--- src/rtl/riscv_pkg.sv ---
// Shared RV32I/M definitions for the execute-stage units.
package riscv_pkg;

    localparam int XLEN_DEFAULT = 32;

    // {funct7[5], funct7[0], funct3}
    typedef enum logic [4:0] {
        ADD    = 5'b00000,
        SLL    = 5'b00001,
        SLT    = 5'b00010,
        SLTU   = 5'b00011,
        XOR    = 5'b00100,
        SRL    = 5'b00101,
        OR     = 5'b00110,
        AND    = 5'b00111,
        SUB    = 5'b10000,
        SRA    = 5'b10101,
        MUL    = 5'b01000,
        MULH   = 5'b01001,
        MULHSU = 5'b01010,
        MULHU  = 5'b01011,
        DIV    = 5'b01100,
        DIVU   = 5'b01101,
        REM    = 5'b01110,
        REMU   = 5'b01111
    } r_func_t;

    typedef enum logic [1:0] {
        IDLE     = 2'd0,
        MUL_BUSY = 2'd1,
        DIV_BUSY = 2'd2,
        DONE     = 2'd3
    } exec_state_t;

endpackage

--- src/rtl/div_iter.sv ---
// Unsigned restoring divider, one quotient bit per cycle. The first bit is
// produced on the start edge, so quo/rem are final while done is high.
module div_iter #(
    parameter int XLEN = 32
) (
    input  logic            clk,
    input  logic            rst,
    input  logic            start,
    input  logic [XLEN-1:0] dividend,
    input  logic [XLEN-1:0] divisor,
    output logic            busy,
    output logic            done,
    output logic [XLEN-1:0] quo,
    output logic [XLEN-1:0] rem
);
    localparam int CW = $clog2(XLEN + 1);

    logic [CW-1:0]   cnt;
    logic [XLEN-1:0] dvs;
    logic [XLEN-1:0] r_in, q_in, d_in, r_nx, q_nx;
    logic [XLEN:0]   sh;
    logic            ge;

    // One restoring step; on start it operates on the fresh operands.
    always_comb begin
        r_in = start ? '0 : rem;
        q_in = start ? dividend : quo;
        d_in = start ? divisor : dvs;
        sh   = {r_in, q_in[XLEN-1]};
        ge   = (sh >= {1'b0, d_in});
        r_nx = ge ? XLEN'(sh - {1'b0, d_in}) : sh[XLEN-1:0];
        q_nx = {q_in[XLEN-2:0], ge};
    end

    assign done = busy && (cnt == '0);

    // Iteration registers; remaining XLEN-1 steps after start.
    always_ff @(posedge clk) begin
        if (rst) begin
            busy <= 1'b0;
            cnt  <= '0;
            quo  <= '0;
            rem  <= '0;
            dvs  <= '0;
        end else if (start) begin
            busy <= 1'b1;
            cnt  <= CW'(XLEN - 1);
            quo  <= q_nx;
            rem  <= r_nx;
            dvs  <= divisor;
        end else if (busy) begin
            if (cnt != '0) begin
                cnt <= cnt - 1'b1;
                quo <= q_nx;
                rem <= r_nx;
            end else begin
                busy <= 1'b0;
            end
        end
    end

endmodule

--- src/rtl/r_exec_unit.sv ---
// R-type execute unit: RV32I/64I base ops, optional M extension.
module r_exec_unit
    import riscv_pkg::*;
#(
    parameter int XLEN        = XLEN_DEFAULT,
    parameter bit ENABLE_M    = 1'b1,
    parameter int MUL_LATENCY = 2
) (
    input  logic            clk,
    input  logic            rst,
    input  logic            in_valid,
    output logic            in_ready,
    input  logic [4:0]      in_func,
    input  logic [XLEN-1:0] in_rs1,
    input  logic [XLEN-1:0] in_rs2,
    input  logic [4:0]      in_tag,
    output logic            out_valid,
    input  logic            out_ready,
    output logic [XLEN-1:0] out_result,
    output logic [4:0]      out_tag,
    output logic            out_illegal
);
    localparam int SW = $clog2(XLEN);
    localparam logic [XLEN-1:0] MIN_NEG = {1'b1, {(XLEN-1){1'b0}}};

    typedef enum logic [1:0] {K_IMM, K_MUL, K_DIV} kind_t;

    exec_state_t     state, state_n, tgt;
    kind_t           kind;
    logic            accept, ill, sgn, a_sgn, b_sgn;
    logic [XLEN-1:0] imm_res, mul_res, mag1, mag2, fix_res;
    logic [XLEN:0]   ma, mb;
    logic [2*XLEN-1:0] prod;
    logic [SW-1:0]   shamt;
    logic [2:0]      mul_cnt;
    logic            neg_q, neg_r, is_rem;
    logic            div_start, div_busy, div_done;
    logic [XLEN-1:0] div_quo, div_rem;

    assign in_ready  = !rst && ((state == IDLE) || (state == DONE && out_ready));
    assign accept    = in_valid && in_ready;
    assign out_valid = (state == DONE);
    assign div_start = accept && (kind == K_DIV);

    // Decode and single-cycle datapath, evaluated on the offered operands.
    always_comb begin
        imm_res = '0;
        kind    = K_IMM;
        ill     = 1'b0;
        shamt   = in_rs2[SW-1:0];
        sgn     = !in_func[0];
        a_sgn   = (in_func[1:0] == 2'b01) || (in_func[1:0] == 2'b10);
        b_sgn   = (in_func[1:0] == 2'b01);
        ma      = {a_sgn & in_rs1[XLEN-1], in_rs1};
        mb      = {b_sgn & in_rs2[XLEN-1], in_rs2};
        prod    = (2*XLEN)'($signed(ma) * $signed(mb));
        mul_res = (in_func[1:0] == 2'b00) ? prod[XLEN-1:0] : prod[2*XLEN-1:XLEN];
        mag1    = (sgn && in_rs1[XLEN-1]) ? -in_rs1 : in_rs1;
        mag2    = (sgn && in_rs2[XLEN-1]) ? -in_rs2 : in_rs2;
        case (in_func)
            ADD:  imm_res = in_rs1 + in_rs2;
            SUB:  imm_res = in_rs1 - in_rs2;
            SLL:  imm_res = in_rs1 << shamt;
            SLT:  imm_res = {{(XLEN-1){1'b0}}, $signed(in_rs1) < $signed(in_rs2)};
            SLTU: imm_res = {{(XLEN-1){1'b0}}, in_rs1 < in_rs2};
            XOR:  imm_res = in_rs1 ^ in_rs2;
            SRL:  imm_res = in_rs1 >> shamt;
            SRA:  imm_res = $signed(in_rs1) >>> shamt;
            OR:   imm_res = in_rs1 | in_rs2;
            AND:  imm_res = in_rs1 & in_rs2;
            MUL, MULH, MULHSU, MULHU: begin
                if (ENABLE_M) kind = K_MUL;
                else          ill  = 1'b1;
            end
            DIV, DIVU, REM, REMU: begin
                if (!ENABLE_M)
                    ill = 1'b1;
                else if (in_rs2 == '0)
                    imm_res = in_func[1] ? in_rs1 : '1;
                else if (sgn && in_rs1 == MIN_NEG && in_rs2 == '1)
                    imm_res = in_func[1] ? '0 : in_rs1;
                else
                    kind = K_DIV;
            end
            default: ill = 1'b1;
        endcase
    end

    // Next state; tgt is where a freshly accepted op goes.
    always_comb begin
        state_n = state;
        case (kind)
            K_MUL:   tgt = (MUL_LATENCY == 1) ? DONE : MUL_BUSY;
            K_DIV:   tgt = DIV_BUSY;
            default: tgt = DONE;
        endcase
        case (state)
            IDLE:     if (accept) state_n = tgt;
            MUL_BUSY: if (mul_cnt == 3'd1) state_n = DONE;
            DIV_BUSY: if (div_busy && div_done) state_n = DONE;
            DONE:     if (out_ready) state_n = accept ? tgt : IDLE;
            default:  state_n = IDLE;
        endcase
    end

    assign fix_res = is_rem ? (neg_r ? -div_rem : div_rem)
                            : (neg_q ? -div_quo : div_quo);

    // State, captured op context and result register.
    always_ff @(posedge clk) begin
        if (rst) begin
            state       <= IDLE;
            out_result  <= '0;
            out_tag     <= '0;
            out_illegal <= 1'b0;
            mul_cnt     <= '0;
            neg_q       <= 1'b0;
            neg_r       <= 1'b0;
            is_rem      <= 1'b0;
        end else begin
            state <= state_n;
            if (accept) begin
                out_tag     <= in_tag;
                out_illegal <= ill;
                out_result  <= (kind == K_MUL) ? mul_res : imm_res;
                mul_cnt     <= 3'(MUL_LATENCY - 1);
                neg_q       <= sgn && (in_rs1[XLEN-1] ^ in_rs2[XLEN-1]);
                neg_r       <= sgn && in_rs1[XLEN-1];
                is_rem      <= in_func[1];
            end else if (state == MUL_BUSY) begin
                mul_cnt <= mul_cnt - 3'd1;
            end else if (state == DIV_BUSY && div_busy && div_done) begin
                out_result <= fix_res;
            end
        end
    end

    div_iter #(.XLEN(XLEN)) u_div (
        .clk      (clk),
        .rst      (rst),
        .start    (div_start),
        .dividend (mag1),
        .divisor  (mag2),
        .busy     (div_busy),
        .done     (div_done),
        .quo      (div_quo),
        .rem      (div_rem)
    );

endmodule

--- config.mk ---
export PLATFORM = ihp-sg13g2
export DESIGN_NAME = r_exec_unit
export DESIGN_NICKNAME = d
export VERILOG_FILES = /design/src/rtl/riscv_pkg.sv /design/src/rtl/div_iter.sv /design/src/rtl/r_exec_unit.sv
export SDC_FILE = /design/constraint.sdc
export NUM_CORES = 2
export LEC_CHECK = 0
export BUFFER_PORTS_ARGS = -buffer_cell sg13g2_buf_2
export CAP_MARGIN = 20
export CORE_ASPECT_RATIO = 1.2
export CORE_MARGIN = 20
export CORE_UTILIZATION = 60
export CTS_BUF_LIST = sg13g2_buf_16
export CTS_CLUSTER_SIZE = 4
export DETAILED_ROUTE_END_ITERATION = 8
export PLACE_DENSITY = 0.88
export SLEW_MARGIN = 10
export SYNTH_ARGS = -nofsm -noshare
export SYNTH_HDL_FRONTEND = slang
export SYNTH_HIERARCHICAL = 1
export SYNTH_SLANG_ARGS = --single-unit
export TNS_END_PERCENT = 100
--- constraint.sdc ---
create_clock -name clk -period 5.94 [get_ports clk]
set_input_delay 0.594 -clock clk [delete_from_list [all_inputs] [get_ports clk]]
set_output_delay 0.594 -clock clk [all_outputs]
set_load 0.02 [all_outputs]
==> results.md <==
- WL/cell: 28.3 um
- Clock Latency Late Sink: slightly above 0.3 ns
- Setup WS post-layout: -0.186 ns
- I/O Buffers: 117
- Pre-CTS WS: -0.356 ns
- Mapped Cells: 13310
- Starting Density: 0.605
- CTS root buf: buf_16
- Number of fill cells: 11760
- Mapped Area: 0.144 mm2
- Period Utilization, post-route: 1.03
- Routability cong.: 0.707
- Max Clk Rate: 163 MHz
- CP peak stage delay: roughly 0.29 ns
- Slew HR: 0.732
- Synth area leaders: xnor2_1 (19%), nand2_1 (10%), o21ai_1 (8.7%)
- Setup TNS: -1.08 ns
- Pre-antenna DRT Iters: 6
- Final worst path period need: about 6.1 ns
- Vias per inst: 7.02
- Fin nets: around 15000
- Tot GR Track Use: 0.172
- GR Overflow Total: 0
- Final WL: between 400000 and 500000 um
- Hold buffers post-CTS: 0
- Htree depth: 5
- Final HPWL DP: 333000 um
- Warnings from Yosys: 4
- Worst Path Required: 6.12 ns
- Critical path startpoint category: input pin
- Iter 0 DRT Violations: 12184
- Fin. max-slew vios: 0
- Maximum buffer depth of the clock tree: 3
- Non-filler instance count after layout: between 10000 and 15000
- Die height: 576 um
- Yosys reg bits: 149
- Most frequent cell after synthesis: nand2_1
- Fraction of layout cells with a size suffix above 1: 0.0655
- CTS tree: built
- Post-synth top cells: nand2_1 (2066), xnor2_1 (1888), o21ai_1 (1374)
- Tap Cells: 0
- Seq/Total Area, Yosys: 0.0507
- Status: finished with violations
- Initial antenna violation count: 1
- Worst Path Max Fanout: 8
- Largest area contributor in the netlist: xnor2_1
- Yosys top cell area share: 0.191
- Routed Antenna Nets: 0
- Violated checks: max-fanout violations, negative setup slack
- Io pins: 118
- Max cap viols: 0
- Residual DRC: 0
- HP Class: register to register
- Row cnt: 141
- Avg Cell Area, Syn: 10.8 um2
- Worst-margin pin slew: 0.673 ns
- Placeable core area: between 0.2 and 0.25 mm2
- Clock transition at the registers of the reported paths: ~0.020 ns
- Skew final: 0.0377 ns
- Dpl cells: 14451
- WP data arrival: between 6 and 7 ns
- CTS sink count: 149
- Worst setup EP type: register
- Max-fanout violation count: 1
- Vias in the first global route: roughly 87000
- Die area: 0.281 mm2
- DIE WIDTH: 487 um
- Total CTS buffers: 49
- Synth cell types: 43
- Via count: 103778
- Area growth from synthesis to layout: 7.52%
- Final setup fails: 11
- First-pass GRT wire length: between 500000 and 600000 um
- Largest net degree at the start of global routing: 17
- Slowest CP cell: a221oi_1
- Main flop type after synthesis: dfrbpq_1
- Crit Path Class: input pin to register
- Fin. Hold Viols: 0
[layout by cell type (no fill, tap or decap), types with 234 or more instances in the layout]
| cell | netlist | layout |
|---|---|---|
| nor2_1 | 1131 | 1119 |
| buf_2 | 295 | 457 |
| or2_1 | 234 | 234 |
| xor2_1 | 546 | 546 |
| nand4_1 | 290 | 290 |
| inv_1 | 294 | 302 |
| nand2_1 | 2066 | 2041 |
| buf_1 | 946 | 2216 |
| a21oi_1 | 901 | 864 |
| a22oi_1 | 405 | 405 |
| xnor2_1 | 1888 | 1888 |
| o21ai_1 | 1374 | 1374 |
| nand2b_1 | 267 | 265 |
| nand3_1 | 260 | 260 |
| and2_1 | 303 | 301 |
| a21o_1 | 311 | 304 |
[cell type report]
cell class                      instances  area (um2)  area share
Clock inverter                         11        59.9    0.000387
Sequential cell                       149        7300      0.0472
Tie cell                              149        1080     0.00699
Clock buffer                           49        2220      0.0144
Inverter                              304        1680      0.0109
Antenna cell                            1        5.44   0.0000352
Multi-Input combinational cell      11183      116000       0.753
Timing Repair Buffer                 2939       25800       0.167
[logic make-up after synthesis]
family / Yosys count / synth area share
and+or+nand+nor: 5330 / 0.310
buffers and inverters: 1976 / 0.144
other: 2 / 0.000101
muxes: 199 / 0.0252
DFF: 149 / 0.0507
AOI/OAI and AO/OA: 3220 / 0.225
xor gates and xnor gates: 2434 / 0.246
[layer usage]
| layer | track usage | wire length (um) | up-vias |
|---|---|---|---|
| Metal4 | 0.0536 | 90100 | 719 |
| Metal1 | - | - | 46995 |
| Metal2 | 0.412 | 167000 | 45481 |
| Metal3 | 0.241 | 155000 | 10583 |
| Metal5 | 0.00333 | 6250 | - |
[through the flow]
step / hold WS, ns / utilization / instance area (um2)
CTS: 0.292 / 0.635 / 151000
floorplan: 0.281 / - / 145000
global placement: 0.281 / 0.625 / 149000
global route: 0.313 / 0.650 / 155000
finish: 0.293 / 0.650 / 155000
detailed placement: 0.284 / 0.625 / 149000
[worst max-delay path: cells and delay by family]
family                    cells  cell delay (ns)
AOI/OAI and AO/OA            19             2.86
buffers and inverters        11             1.26
xor gates and xnor gates      4             0.69
and+or+nand+nor               7             0.60
muxes                         2             0.29
[final timing paths]
| check | from | endpoint | slack [ns] | cells past startpoint |
|---|---|---|---|---|
| worst max-delay path | in_rs2[11] | out_result[26] | -0.19 | 43 |
| worst min-delay path | out_tag[4] | out_tag[4] | 0.29 | 2 |
| worst max register to register | u_div/quo[0] | out_result[31] | 1.29 | 30 |
| worst min register to register | out_tag[4] | out_tag[4] | 0.29 | 2 |
[flip-flops by register name, summed over array words and instances (netlist names)]
name,count
u_div/rem,32
out_result,32
neg_r,1
u_div/dvs,32
neg_q,1
is_rem,1
out_tag,5
out_illegal,1
u_div/busy,1
u_div/quo,32
state,2
mul_cnt,3
u_div/cnt,6
[what timing repair did]
item,CTS,global route
setup endpoints to repair,7,59
resized for setup,2,305
hold endpoints to repair,0,0
pin swaps,1,377
setup buffers,1,273
Power is not shown: default switching activity piles up to over one toggle a cycle in this logic, so the estimate is an artifact.
